<file path="src/rtl/core_bus_pkg.sv">
// Shared widths, opcodes and FSM state encoding for the core bus arbiter.
package core_bus_pkg;

    localparam int INSTR_W = 8;
    localparam int ADDR_W  = 24;
    localparam int DATA_W  = 32;

    localparam logic [INSTR_W-1:0] INSTR_NOP   = 8'h00;
    localparam logic [INSTR_W-1:0] INSTR_WRITE = 8'h01;
    localparam logic [INSTR_W-1:0] INSTR_READ  = 8'h02;

    typedef enum logic [1:0] {
        IDLE  = 2'd0,
        ISSUE = 2'd1,
        WAIT  = 2'd2,
        DONE  = 2'd3
    } state_t;

endpackage

</file>
<file path="src/rtl/core_bus_arbiter_rr_arbiter.sv">
// Combinational round-robin pick: first asserted request at or above rr_ptr,
// wrapping modulo NUM_REQ. Produces a one-hot grant plus its index.
module rr_arbiter #(
    parameter int NUM_REQ = 2,
    parameter int IDX_W   = (NUM_REQ > 1) ? $clog2(NUM_REQ) : 1
) (
    input  logic [NUM_REQ-1:0] req,
    input  logic [IDX_W-1:0]   rr_ptr,
    output logic [NUM_REQ-1:0] gnt_oh,
    output logic [IDX_W-1:0]   gnt_idx,
    output logic               gnt_valid
);

    logic [IDX_W:0]   w_sum;
    logic [IDX_W-1:0] w_pos;

    // Scan from the farthest position back to rr_ptr so the last hit is the first in order
    always_comb begin
        gnt_idx = '0;
        w_sum   = '0;
        w_pos   = '0;
        for (int k = NUM_REQ - 1; k >= 0; k--) begin
            w_sum   = {1'b0, rr_ptr} + (IDX_W+1)'(k);
            w_sum   = (w_sum >= (IDX_W+1)'(NUM_REQ)) ? (w_sum - (IDX_W+1)'(NUM_REQ)) : w_sum;
            w_pos   = w_sum[IDX_W-1:0];
            gnt_idx = req[w_pos] ? w_pos : gnt_idx;
        end
        gnt_valid = |req;
        gnt_oh    = {{(NUM_REQ-1){1'b0}}, gnt_valid} << gnt_idx;
    end

endmodule

</file>
<file path="src/rtl/core_bus_arbiter.sv">
// Round-robin owner of the shared core bus: issue pulse, read-latency wait, done.
// Optional address range rejection is enabled by defining CORE_BUS_ADDR_CHECK_EN.
module core_bus_arbiter
    import core_bus_pkg::*;
#(
    parameter int                NUM_REQ      = 2,
    parameter int                READ_LATENCY = 2,
    parameter logic [ADDR_W-1:0] ADDR_LO      = 24'h000000,
    parameter logic [ADDR_W-1:0] ADDR_HI      = 24'hFFFFFF
) (
    input  logic                        clock,
    input  logic                        reset_n,
    input  logic [NUM_REQ-1:0]          req,
    input  logic [NUM_REQ*INSTR_W-1:0]  req_instr,
    input  logic [NUM_REQ*ADDR_W-1:0]   req_addr,
    input  logic [NUM_REQ*DATA_W-1:0]   req_wdata,
    output logic [NUM_REQ-1:0]          gnt,
    output logic [NUM_REQ-1:0]          done,
    output logic [NUM_REQ-1:0]          err,
    output logic [DATA_W-1:0]           rdata,
    output logic [INSTR_W-1:0]          instr_bus,
    output logic [ADDR_W-1:0]           addr_bus,
    output logic [DATA_W-1:0]           val_in_bus,
    input  logic [DATA_W-1:0]           val_out_bus
);

    localparam int IDX_W = (NUM_REQ > 1) ? $clog2(NUM_REQ) : 1;
    localparam int CNT_W = (READ_LATENCY > 1) ? $clog2(READ_LATENCY) : 1;

    state_t             r_state, w_state_nxt;
    logic [NUM_REQ-1:0] r_gnt, w_gnt_nxt, r_done, w_done_nxt;
    logic [NUM_REQ-1:0] r_owner_oh, w_owner_oh_nxt;
    logic [IDX_W-1:0]   r_owner_idx, w_owner_idx_nxt, r_rr_ptr, w_rr_ptr_nxt;
    logic [CNT_W-1:0]   r_cnt, w_cnt_nxt;
    logic [INSTR_W-1:0] r_instr_bus, w_instr_nxt;
    logic [ADDR_W-1:0]  r_addr_bus, w_addr_nxt;
    logic [DATA_W-1:0]  r_val_in_bus, w_val_in_nxt, r_rdata, w_rdata_nxt;

    logic [NUM_REQ-1:0] w_pick_oh;
    logic [IDX_W-1:0]   w_pick_idx;
    logic               w_pick_valid;
    logic [INSTR_W-1:0] w_sel_instr;
    logic [ADDR_W-1:0]  w_sel_addr;
    logic [DATA_W-1:0]  w_sel_wdata;

    // A reversed range can never accept an address; flag it structurally only.
    if (ADDR_HI < ADDR_LO) begin : g_addr_range_reversed
    end

    rr_arbiter #(
        .NUM_REQ (NUM_REQ),
        .IDX_W   (IDX_W)
    ) u_rr_arbiter (
        .req       (req),
        .rr_ptr    (r_rr_ptr),
        .gnt_oh    (w_pick_oh),
        .gnt_idx   (w_pick_idx),
        .gnt_valid (w_pick_valid)
    );

    assign w_sel_instr = req_instr[int'(w_pick_idx)*INSTR_W +: INSTR_W];
    assign w_sel_addr  = req_addr[int'(w_pick_idx)*ADDR_W +: ADDR_W];
    assign w_sel_wdata = req_wdata[int'(w_pick_idx)*DATA_W +: DATA_W];

`ifdef CORE_BUS_ADDR_CHECK_EN
    logic               w_addr_ok;
    logic               r_rej, w_rej_nxt;
    logic [NUM_REQ-1:0] r_err, w_err_nxt;
    assign w_addr_ok = (w_sel_addr >= ADDR_LO) && (w_sel_addr <= ADDR_HI);
    assign err       = r_err;
`else
    assign err = '0;
`endif

    // Next-state and next-output decode
    always_comb begin
        w_state_nxt     = r_state;
        w_gnt_nxt       = '0;
        w_done_nxt      = '0;
        w_instr_nxt     = INSTR_NOP;
        w_addr_nxt      = r_addr_bus;
        w_val_in_nxt    = r_val_in_bus;
        w_rdata_nxt     = r_rdata;
        w_cnt_nxt       = r_cnt;
        w_owner_oh_nxt  = r_owner_oh;
        w_owner_idx_nxt = r_owner_idx;
        w_rr_ptr_nxt    = r_rr_ptr;
`ifdef CORE_BUS_ADDR_CHECK_EN
        w_rej_nxt       = r_rej;
        w_err_nxt       = '0;
`endif
        case (r_state)
            IDLE: begin
                if (w_pick_valid) begin
                    w_owner_oh_nxt  = w_pick_oh;
                    w_owner_idx_nxt = w_pick_idx;
                    w_addr_nxt      = w_sel_addr;
                    w_val_in_nxt    = w_sel_wdata;
                    w_gnt_nxt       = w_pick_oh;
`ifdef CORE_BUS_ADDR_CHECK_EN
                    if (w_addr_ok) begin
                        w_instr_nxt = w_sel_instr;
                        w_state_nxt = ISSUE;
                    end else begin
                        w_rej_nxt   = 1'b1;
                        w_state_nxt = DONE;
                    end
`else
                    w_instr_nxt = w_sel_instr;
                    w_state_nxt = ISSUE;
`endif
                end else begin
                    w_state_nxt = IDLE;
                end
            end
            ISSUE: begin
                if (r_instr_bus == INSTR_READ) begin
                    w_cnt_nxt   = CNT_W'(READ_LATENCY - 1);
                    w_state_nxt = WAIT;
                end else begin
                    w_done_nxt  = r_owner_oh;
                    w_state_nxt = DONE;
                end
            end
            WAIT: begin
                if (r_cnt == '0) begin
                    w_rdata_nxt = val_out_bus;
                    w_done_nxt  = r_owner_oh;
                    w_state_nxt = DONE;
                end else begin
                    w_cnt_nxt = r_cnt - CNT_W'(1);
                end
            end
            DONE: begin
`ifdef CORE_BUS_ADDR_CHECK_EN
                // A rejected grant spends one extra DONE cycle so done lands a cycle after gnt
                if (r_rej) begin
                    w_rej_nxt  = 1'b0;
                    w_done_nxt = r_owner_oh;
                    w_err_nxt  = r_owner_oh;
                end else begin
                    w_rr_ptr_nxt = (r_owner_idx == IDX_W'(NUM_REQ - 1)) ? '0 : r_owner_idx + IDX_W'(1);
                    w_state_nxt  = IDLE;
                end
`else
                w_rr_ptr_nxt = (r_owner_idx == IDX_W'(NUM_REQ - 1)) ? '0 : r_owner_idx + IDX_W'(1);
                w_state_nxt  = IDLE;
`endif
            end
            default: begin
                w_state_nxt = IDLE;
            end
        endcase
    end

    // State and registered outputs
    always_ff @(posedge clock or negedge reset_n) begin
        if (!reset_n) begin
            r_state      <= IDLE;
            r_gnt        <= '0;
            r_done       <= '0;
            r_instr_bus  <= INSTR_NOP;
            r_addr_bus   <= '0;
            r_val_in_bus <= '0;
            r_rdata      <= '0;
            r_cnt        <= '0;
            r_owner_oh   <= '0;
            r_owner_idx  <= '0;
            r_rr_ptr     <= '0;
`ifdef CORE_BUS_ADDR_CHECK_EN
            r_rej        <= 1'b0;
            r_err        <= '0;
`endif
        end else begin
            r_state      <= w_state_nxt;
            r_gnt        <= w_gnt_nxt;
            r_done       <= w_done_nxt;
            r_instr_bus  <= w_instr_nxt;
            r_addr_bus   <= w_addr_nxt;
            r_val_in_bus <= w_val_in_nxt;
            r_rdata      <= w_rdata_nxt;
            r_cnt        <= w_cnt_nxt;
            r_owner_oh   <= w_owner_oh_nxt;
            r_owner_idx  <= w_owner_idx_nxt;
            r_rr_ptr     <= w_rr_ptr_nxt;
`ifdef CORE_BUS_ADDR_CHECK_EN
            r_rej        <= w_rej_nxt;
            r_err        <= w_err_nxt;
`endif
        end
    end

    assign gnt        = r_gnt;
    assign done       = r_done;
    assign instr_bus  = r_instr_bus;
    assign addr_bus   = r_addr_bus;
    assign val_in_bus = r_val_in_bus;
    assign rdata      = r_rdata;

endmodule

</file>
<file path="config.mk">
export PLATFORM = asap7
export DESIGN_NAME = core_bus_arbiter
export DESIGN_NICKNAME = d
export VERILOG_FILES = /design/src/rtl/core_bus_pkg.sv /design/src/rtl/core_bus_arbiter_rr_arbiter.sv /design/src/rtl/core_bus_arbiter.sv
export SDC_FILE = /design/constraint.sdc
export NUM_CORES = 1
export LEC_CHECK = 0
export BUFFER_PORTS_ARGS = -buffer_cell BUFx2_ASAP7_75t_R
export CORE_UTILIZATION = 43
export CORNER = BC
export CTS_CLUSTER_SIZE = 24
export DETAILED_ROUTE_END_ITERATION = 6
export PLACE_DENSITY = 0.78
export SLEW_MARGIN = 20
export SYNTH_ARGS = -nofsm -noshare
export SYNTH_HDL_FRONTEND = slang
export SYNTH_SLANG_ARGS = --single-unit
export TNS_END_PERCENT = 10
</file>
<file path="constraint.sdc">
# times in ps, capacitances in fF
create_clock -name clock -period 150 [get_ports clock]
set_input_delay 22.5 -clock clock [delete_from_list [all_inputs] [get_ports clock]]
set_output_delay 22.5 -clock clock [all_outputs]
set_load 1 [all_outputs]
</file>
# == After elaboration in Yosys (flattened, before gate mapping) ==
# Index checks and enable logic that the tools add are counted.
# Widths: inputs -> output; s select.
# classes
n_eq_ne,6
shift,4
bitwise_logic,1
add_sub_neg,5
multipliers,1
n_reduce_logical,6
magnitude_cmp,4
div,0
n_mux,23
# ops
cell,n
$shiftx 64x7->32,1
$shiftx 48x7->24,1
$mux 8,2
$shiftx 16x5->8,1
$mux 1,13
$mux 2,5
$eq 8x2->1 const B,1
$pmux 2 s4,1
$reduce_and 2->1,3
$eq 2x2->1 const B,2
$lt 1x2->1 const B,2
$ne 2x2->1 const B,2
$pmux 2 s2,1
$mul 1x2->3 const B,1
$sub 1x1->1 const B,3
$add 1x1->2 const B,1
$eq 2x1->1 const B,1
$ge 1x2->1 const B,1
$ge 2x2->1 const B,1
$logic_not 2->1,1
$pmux 1 s2,1
$reduce_bool 2->1,1
$reduce_or 2->1,1
$shl 1x1->2,1
2 further kinds,2
# word_totals
regBits,107
output_inout_bits,102
mem_bits_ro,0
memories,0
wordCells,61
latchBits,0
ramBits,0
input_bits,164

# == Logic depth before layout (Yosys ltp) ==
# Gate-level depths: netlist of the first run.
# logic_depth
ltp_word,10
ltp_mapped,6
ltp_nobuf,3

# == By module ==
# A second synthesis of the first run with hierarchy kept.
# hier_totals
hier_cells,606
hier_area_um2,81.721
# by_module_without_submodules
module,cells_per_inst,seq_area_each_um2,area_each_um2,instances
core_bus_arbiter,601,40.562,81.254,1
rr_arbiter,5,0.000,0.467,1

# == Worst setup path before layout of the first run ==
# No wires, ideal clock.
# synth_timing
kind,flip-flop to flip-flop
start,reg r_state[0]
end,"reg r_addr_bus[0], in the netlist addr_bus[0]"
synth_period_minus_slack_ps,172.4
setup_time_ps,14.8
required_time_ps,135.2
n_path_buf,3
setup_slack_ps,-22.4
arrival_ps,157.6
stages_incl_launch_ff,7
cell_sequence,DFFASRHQNx1 -> BUFx3 -> OA211x2 -> INVx2 -> BUFx3 -> BUFx3 -> AO222x2
# synth_between
elab_chain_len,2
# synth_lines
item,line,source
"start, declared",core_bus_arbiter.sv:30,"state_t r_state, w_state_nxt;"
"start signal, assigned",core_bus_arbiter.sv:175,r_state <= w_state_nxt;
$logic_not 2->1,core_bus_arbiter.sv:92,case (r_state)
$reduce_and 2->1 (no source line),--,
"end signal, assigned",core_bus_arbiter.sv:179,r_addr_bus <= w_addr_nxt;
"end, declared",core_bus_arbiter.sv:36,"logic [ADDR_W-1:0] r_addr_bus, w_addr_nxt;"
# Every way passes these cells.
# A chain may end at the register's enable or synchronous reset.

# == Worst setup path after layout of the first run ==
# layout_timing
start,reg r_state[0]
end,"reg r_addr_bus[6], in the netlist addr_bus[6]"
# Same word-level chain as after synthesis.

==> results.txt, run 1 <==
The run finished, with violations left. The final reports fail on negative setup slack. The net total in the final layout is 1243. The detailed router's first-iteration violation count is 263. The worst register-to-register path has a setup slack of -17 ps. The average routed wire per standard cell came out at between 2 and 2.5 um.

Measured against its own limit, the worst slew margin works out to around four fifths. The total global routing overflow is 0. The count of nets left with antenna violations after detail routing is 0. The worst register-to-register path ends at addr_bus[6]$_DFFE_PN0P_.

STA classifies the critical path startpoint as a flip-flop. The number of warnings issued by yosys came out at 1. The final antenna diode count is 0. The mapped netlist covers about 70 um2.

The post-synthesis instance total is 411. The width of the die is around 15 um. The worst setup path is captured at a flip-flop. The number of global-route vias before repair is roughly 6800.

The clock period minus worst slack is 167.3 ps. The number of remaining DRC errors came out at 0. The wire length of the first global-routing pass is around 3400 um.

The die covers 212.4 um2. The clock latency on the worst-skew pair is ~49 ps. The max-slew violation total from the final report came to 0.

The worst-case IR drop observed on VDD is approximately 0.016 V. The root buffer selected by CTS is BUFx4_ASAP7_75t_R. The post-route standard cell area excluding fillers is 119.4 um2. The final route contains roughly 7600 vias. Setup repair after global routing could not meet its margin everywhere. Global routing used 12.33% of the available tracks. The power per cell area is 46970 mW/mm2. Compared with the post-synthesis result, the final layout area differs by 75.60%. The area of the core region is about 160 um2.

The biggest fanout along the worst timing path came out at 11. Sequential elements use 59.09% of the synthesized area. Per report_power, the sequential group accounts for 34.3% of the total. The static leakage came out at between 50 and 60 nW.

The worst endpoint required time came out at 196 ps. Routability-driven placement finished with a final weighted congestion of about 0.61. TritonCTS built the clock tree.

The worst-case reg-to-reg path depth came out at 4. The mean cell area of the mapped netlist came out at 0.1655 um2. The clock network accounts for between 10% and 20% of the total power. The net switching fraction of the power came out at 34.91%. The CTS clock-pin slew for the worst setup and hold paths came out at 22 ps. The buffer levels on the longest clock path is 2. The total clock sinks is approximately 110.

The highest attainable clock frequency is around 6000 MHz. The count of buffers added on input and output ports is 263. The routed wire length is 2531 um. The distinct cell type count after synthesis is 25. The combinational group share of total power is 54.3%.

In this run, CTS created clock tree buffers numbering 9. Dividing the detail-routed via count by the number of cells gives between 6 and 7. The half-perimeter wire length after placement is 1428 um. The fraction of final layout cells with drive strength greater than 1 is 61.90%.

The slew at the pin closest to its max-slew limit is ~63 ps. For the final database, setup skew stands at 3.312 ps. The standard cell area after detailed placement is ~94 um2.

The post-route fraction of the period consumed by the critical path came out at 111.5%. The design internal power is 3.651 mW. The post-route setup TNS is -1101 ps. The floorplan die height is 14.58 um. The critical path is of the flip-flop to flip-flop type.

The post-synthesis register bit count is ~110. Max-cap violations in this run came to 0. The arrival time of the worst setup path is ~210 ps.

Tracing the worst setup path back leads to its startpoint at r_state[0]$_DFFE_PN0P_. The least setup slack across all paths after layout came out at -17.30 ps. The effective utilization at floorplan is 43.70%.

The switching power summed over all nets is 1.958 mW. The first-pass iteration count of the detailed router is 4. The largest net degree at the start of global routing came out at 36.

The endpoint of the worst setup timing path is addr_bus[6]$_DFFE_PN0P_. During I/O placement, the number of pins put on the boundary was approximately 270. The number of failing setup endpoints in the final timing report came out at 98. The worst hold path belongs to the class input pin to async pin. The number of fillers in the final layout came out at 619. The H-tree was split into 3 levels. The final-report hold violation count is 0.

In this run the critical register-to-register path is launched from r_state[0]$_DFFE_PN0P_. The number of core rows came out at 46.
==> kinds of logic after synthesis <==
kind of cell | after synthesis | synth area share (%)
buf+inv | 150 | 11.92
simple gates | 48 | 6.990
compound gates | 105 | 21.87
flops | 106 | 59.09
other cells | 2 | 0.1286
==> power by group through the flow <==
stage	clock [mW]	combinational [mW]	sequential, mW
final	0.637	3.05	1.92
after global routing	0.667	3.15	1.94
after CTS	0.634	2.78	1.92
after detailed placement	0	2.58	1.95
after global placement	0	2.55	1.94
after floorplan	0	1.79	1.92
==> layout by cell type (no fill, tap or decap), drive strengths merged, types with 2 or more instances in the layout <==
| cell type | synthesis | final |
|---|---|---|
| OA211 | 2 | 3 |
| OR3 | 2 | 2 |
| AND4 | 32 | 32 |
| AO222 | 56 | 56 |
| AND2 | 4 | 4 |
| TIEHI | 1 | 106 |
| AO32 | 2 | 2 |
| AOI21 | 6 | 6 |
| AO21 | 28 | 28 |
| NAND2 | 5 | 5 |
| BUF | 37 | 600 |
| INV | 113 | 116 |
| AND3 | 3 | 3 |
| AO22 | 8 | 8 |
| DFFASRHQN | 106 | 106 |
| TIELO | 1 | 2 |
==> state kept, by name (all words and copies together) (netlist names) <==
name / flops
rdata: 32
gnt: 2
r_state: 2
val_in_bus: 32
done: 2
r_owner_oh: 2
addr_bus: 24
r_rr_ptr: 1
instr_bus: 8
r_cnt: 1
==> how the worst min path moves through the flow <==
stage                                       endpoint  slack (ps)  depth (start not counted)
after floorplan              addr_bus[0]$_DFFE_PN0P_           6                          0
after global placement      addr_bus[19]$_DFFE_PN0P_          33                          1
after detailed placement    addr_bus[19]$_DFFE_PN0P_          33                          1
after CTS                 val_in_bus[20]$_DFFE_PN0P_         -12                          2
after global routing      val_in_bus[12]$_DFFE_PN0P_          -1                          3
final                      val_in_bus[9]$_DFFE_PN0P_         0.6                          3
==> synthesized netlist by cell type <==
cell type / number / area share, %
AND3x1_ASAP7_75t_R: 3 / 0.39
TIELOx1_ASAP7_75t_R: 1 / 0.064
AO32x1_ASAP7_75t_R: 2 / 0.34
AO21x1_ASAP7_75t_R: 28 / 3.6
TIEHIx1_ASAP7_75t_R: 1 / 0.064
OA211x2_ASAP7_75t_R: 2 / 0.34
OAI22x1_ASAP7_75t_R: 1 / 0.21
AO22x1_ASAP7_75t_R: 8 / 1.5
OR3x1_ASAP7_75t_R: 2 / 0.26
INVx2_ASAP7_75t_R: 1 / 0.086
OR2x2_ASAP7_75t_R: 1 / 0.13
AO222x2_ASAP7_75t_R: 56 / 14
OR5x1_ASAP7_75t_R: 1 / 0.17
AO221x1_ASAP7_75t_R: 1 / 0.21
NAND2x1_ASAP7_75t_R: 5 / 0.64
BUFx2_ASAP7_75t_R: 26 / 2.8
BUFx6f_ASAP7_75t_R: 5 / 1.1
BUFx3_ASAP7_75t_R: 6 / 0.77
AOI21x1_ASAP7_75t_R: 6 / 1.0
AND2x4_ASAP7_75t_R: 1 / 0.21
AND4x1_ASAP7_75t_R: 32 / 4.8
AND2x2_ASAP7_75t_R: 3 / 0.39
DFFASRHQNx1_ASAP7_75t_R: 106 / 59
INVx1_ASAP7_75t_R: 112 / 7.2
OAI21x1_ASAP7_75t_R: 1 / 0.17
==> timing repair <==
item / 4_1_cts / 5_1_grt
hold endpoints to repair: 106 / 52
setup endpoints to repair: 100 / 105
cloned: 3 / 7
pin swaps: 25 / 7
setup buffers: 4 / 3
resized for setup: 14 / 34
hold buffers: 178 / 105
==> critical path: stages, from the launching register on <==
cell and delay, ps:
DFFASRHQNx1_ASAP7_75t_R 51, AND2x4_ASAP7_75t_R 19, OA211x2_ASAP7_75t_R 37, BUFx6f_ASAP7_75t_R 20, AO222x2_ASAP7_75t_R 33
==> routing by layer <==
metal | vias up | wire length [um] | GRT usage, %
M1 | 2677 | - | -
M2 | 3870 | 708 | 25.15
M3 | 869 | 1260 | 24.80
M4 | 178 | 394 | 5.291
M5 | 2 | 164 | 5.514
M6 | 2 | 0 | 0
M7 | - | 3 | 0
==> per-stage QoR <==
step           utilization, %  setup slack [ps]  cells  hold WS (ps)  power (mW)
5_1_grt                 76.74            -19.32   1176        -1.279       5.759
6_report                76.74            -17.30   1176        0.5980       5.609
2_1_floorplan               -            -17.56    517         5.597       3.709
3_5_place_dp            60.60            -11.44    860         33.05       4.533
4_1_cts                 70.72            -15.34   1061        -12.39       5.337
3_3_place_gp            60.60            -10.43    860         33.16       4.489
==> cell type report <==
class                   count  area [um2]  area share, %
repair buffers            587       45.08          37.75
flip-flops and latches    106       40.18          33.65
multi-input cells         154       19.81          16.59
inverters                 113       5.059          4.237
tie cells                 108       4.724          3.956
well taps                  92       2.683          2.247
clock buffers              13       1.633          1.368
clock inverters             3      0.2333         0.1954
(Power assumes the default switching activity.)
==> run 2: changes to the inputs <==
--- a/config.mk
+++ b/config.mk
@@ -6,11 +6,13 @@
 export NUM_CORES = 1
 export LEC_CHECK = 0
 export BUFFER_PORTS_ARGS = -buffer_cell BUFx2_ASAP7_75t_R
-export CORE_UTILIZATION = 43
+export CAP_MARGIN = 20
+export CORE_UTILIZATION = 44
 export CORNER = BC
+export CTS_BUF_LIST = BUFx4_ASAP7_75t_R
 export CTS_CLUSTER_SIZE = 24
 export DETAILED_ROUTE_END_ITERATION = 6
-export PLACE_DENSITY = 0.78
+export PLACE_DENSITY = 0.8
 export SLEW_MARGIN = 20
 export SYNTH_ARGS = -nofsm -noshare
 export SYNTH_HDL_FRONTEND = slang
==> run 2 against run 1 <==
Effect of this change:
- the run still ends with negative setup slack unresolved
- total power fell by 3.8%
- sequential share of layout area rose by 0.76 points
- die area fell by 2.0%
- largest power group unchanged
- critical path depth did not move
- count of clock-buffer cells in the layout fell by 3
- via count fell by 0.63%
- core utilization rose by 0.98 points
- final cell count fell by 2.0%
- setup slack improved by 5.1 ps
- non-clock buffer count fell by 22
==> results.txt, run 2 (synthesized netlist as in run 1, its figures left out) <==
The biggest fanout along the worst timing path is 13 (+2). The worst max-slew margin expressed relative to the limit is 82.48% (+2.3 points). The post-route clock skew is 3.704 ps (+0.3923 ps).

The final antenna diode count is 0 (unchanged). The TritonCTS clock tree is built. The worst setup path is captured at a flip-flop. The depth of the CTS H-tree came out at 3 (unchanged). The number of global-route vias before repair was 6912 (+2.3%).

The wire length of the first global-routing pass is 3494 um (+4.1%). The final RePlAce weighted congestion was 0.6106 (about the same). The static leakage came out at 53.91 nW (-4.3%). By startpoint and endpoint, the worst setup path is classified as flip-flop to flip-flop.

The number of failing setup endpoints in the final timing report came out at 96 (-2.0%). The total global routing overflow is 0 (unchanged). The worst hold-check slack came out at 2.061 ps (+1.463 ps). The final-report hold violation count came out at 0 (unchanged). The worst endpoint required time came out at 196 ps (about the same). The least setup slack across all paths after layout was -12.17 ps (+5.127 ps).

The reported max-cap violation count is 0 (unchanged). The slew at the pin closest to its max-slew limit came out at 56.05 ps (-7.247 ps). The fraction of final layout cells with drive strength greater than 1 is 61.21% (-0.70 points). The clock latency on the worst-skew pair came to 50 ps (about the same).

Setup repair after global routing could not meet its margin everywhere. The largest net degree at the start of global routing came to 37 (+2.8%). The count of nets left with antenna violations after detail routing is 0 (unchanged). The worst IR drop on VDD came out at 0.01177 V (-27%). The half-perimeter wire length after placement came out at 1465 um (+2.6%). The non-filler instance count after layout was 1152 (-2.0%). The highest attainable clock frequency came out at 6166 MHz (+3.2%). The flip-flop and latch area came out at 40.18 um2 (unchanged).

STA classifies the critical path startpoint as a flip-flop. The count of pins on the block boundary is 266 (unchanged). The routed wire length is 2516 um (-0.59%). The effective utilization at floorplan is 45.26% (+1.6 points).

The relative area change from synthesis to final layout came out at 71.72%. The post-route fraction of the period consumed by the critical path is 108.1% (-3.4 points). The total CTS buffers came out at 9 (unchanged).

The total clock sinks was 106 (unchanged). The final reports fail on negative setup slack. The top cell types in the final layout, fill and taps aside, are 530 x BUFx2_ASAP7_75t_R, 110 x INVx1_ASAP7_75t_R, 106 x DFFASRHQNx1_ASAP7_75t_R, 106 x TIEHIx1_ASAP7_75t_R, 56 x AO222x2_ASAP7_75t_R. In this run the worst hold path is classified as input pin to flip-flop.

The number of fillers in the final layout is 586 (-5.3%). The overall die area is 208.3 um2 (-2.0%). The first-pass iteration count of the detailed router came to 4 (unchanged). The detailed router's first-iteration violation count is 181 (-31%). The total routing resource utilization after global routing came to 13.17% (+0.83 points). The number of remaining DRC errors came to 0 (unchanged). The average routed wire per standard cell is 2.184 um (+1.5%). The total number of vias came out at 7550 (-0.63%). The number of placed instances, taps included came to 860 (unchanged). The post-detailed-route via-to-cell ratio is 6.554 (+1.4%).

The buffer levels on the longest clock path is 2 (unchanged). The flow ran to the end, but the final reports show violations. The arrival time of the worst setup path came out at 208 ps (-5 ps). The clock period minus worst slack is 162.2 ps (-5.127 ps). The area of the core region came to 150.2 um2 (-3.4%).

The number of buffers inserted by port buffering is 263 (unchanged). The floorplan die height is 14.43 um (-0.99%). The post-route setup TNS is -762.8 ps (+337.7 ps). The library cell used most frequently in the layout, excluding fill and tap cells, is BUFx2_ASAP7_75t_R.

The root buffer selected by CTS is BUFx4_ASAP7_75t_R. The power per cell area is 46200 mW/mm2 (-1.6%). The number of core rows is 45 (-2.2%).

The area of the multi-input gates is 19.77 um2 (-0.22%). The net total in the final layout is 1221 (-1.8%). The width of the die was 14.43 um (-0.99%). The total power is 5.395 mW (-3.8%).

The CTS clock-pin slew for the worst setup and hold paths came to 23 ps (about the same). The max-slew violation total from the final report came out at 0 (unchanged).
[run 2: metal layers]
layer	up-vias	global-route usage [%]	wire [um]
M1	2633	-	-
M2	3850	26.09	698
M3	887	26.70	1285
M4	180	5.658	368
M5	0	6.405	164
M6	0	0	0
M7	-	0	0
[run 2: stage by stage]
step	area [um2]	utilization, %	setup WS [ps]
2_1_floorplan	72.83	-	-17.56
3_3_place_gp	94.35	62.79	-12.27
3_5_place_dp	94.35	62.79	-15.19
4_1_cts	109.8	73.07	-12.78
5_1_grt	116.8	77.72	-15.77
6_report	116.8	77.72	-12.17
[run 2: critical path: stages (launching register included)]
cell                     delay, ps
DFFASRHQNx1_ASAP7_75t_R         50
AND2x4_ASAP7_75t_R              20
OA211x2_ASAP7_75t_R             34
BUFx6f_ASAP7_75t_R              21
AO222x2_ASAP7_75t_R             31
[run 2: cell type report]
cell class | instances | area share [%]
clock buffers | 10 | 0.8740
repair buffers | 565 | 36.83
clock inverters | 6 | 0.3621
inverters | 113 | 4.295
flip-flops and latches | 106 | 34.41
well taps | 90 | 2.247
tie cells | 108 | 4.045
multi-input cells | 154 | 16.93
[run 2: path summary, 6_finish.rpt]
check	cells after the start	slack [ps]	to	startpoint
max	4	-12	addr_bus[1]$_DFFE_PN0P_	r_state[1]$_DFFE_PN0P_
min	3	2	addr_bus[15]$_DFFE_PN0P_	req_addr[15]
max reg2reg	4	-12	addr_bus[1]$_DFFE_PN0P_	r_state[1]$_DFFE_PN0P_
min reg2reg	1	39	rdata[6]$_DFFE_PN0P_	rdata[6]$_DFFE_PN0P_
max in group asynchronous	4	111	instr_bus[3]$_DFF_PN0_	reset_n
min in group asynchronous	4	13	val_in_bus[7]$_DFFE_PN0P_	reset_n
[run 2: report_power, final]
group	switching, mW	internal (mW)
clock	0.350	0.180
sequential	0.189	1.73
combinational	1.39	1.55
total	1.93	3.47
[run 2: repair_timing]
| action | CTS | global route |
|---|---|---|
| setup endpoints to repair | 98 | 100 |
| cloned | 6 | 2 |
| setup buffers | 1 | 0 |
| pin swaps | 58 | 9 |
| endpoints found under the hold margin | 100 | 47 |
| hold buffers | 177 | 90 |
| resized for setup | 22 | 10 |
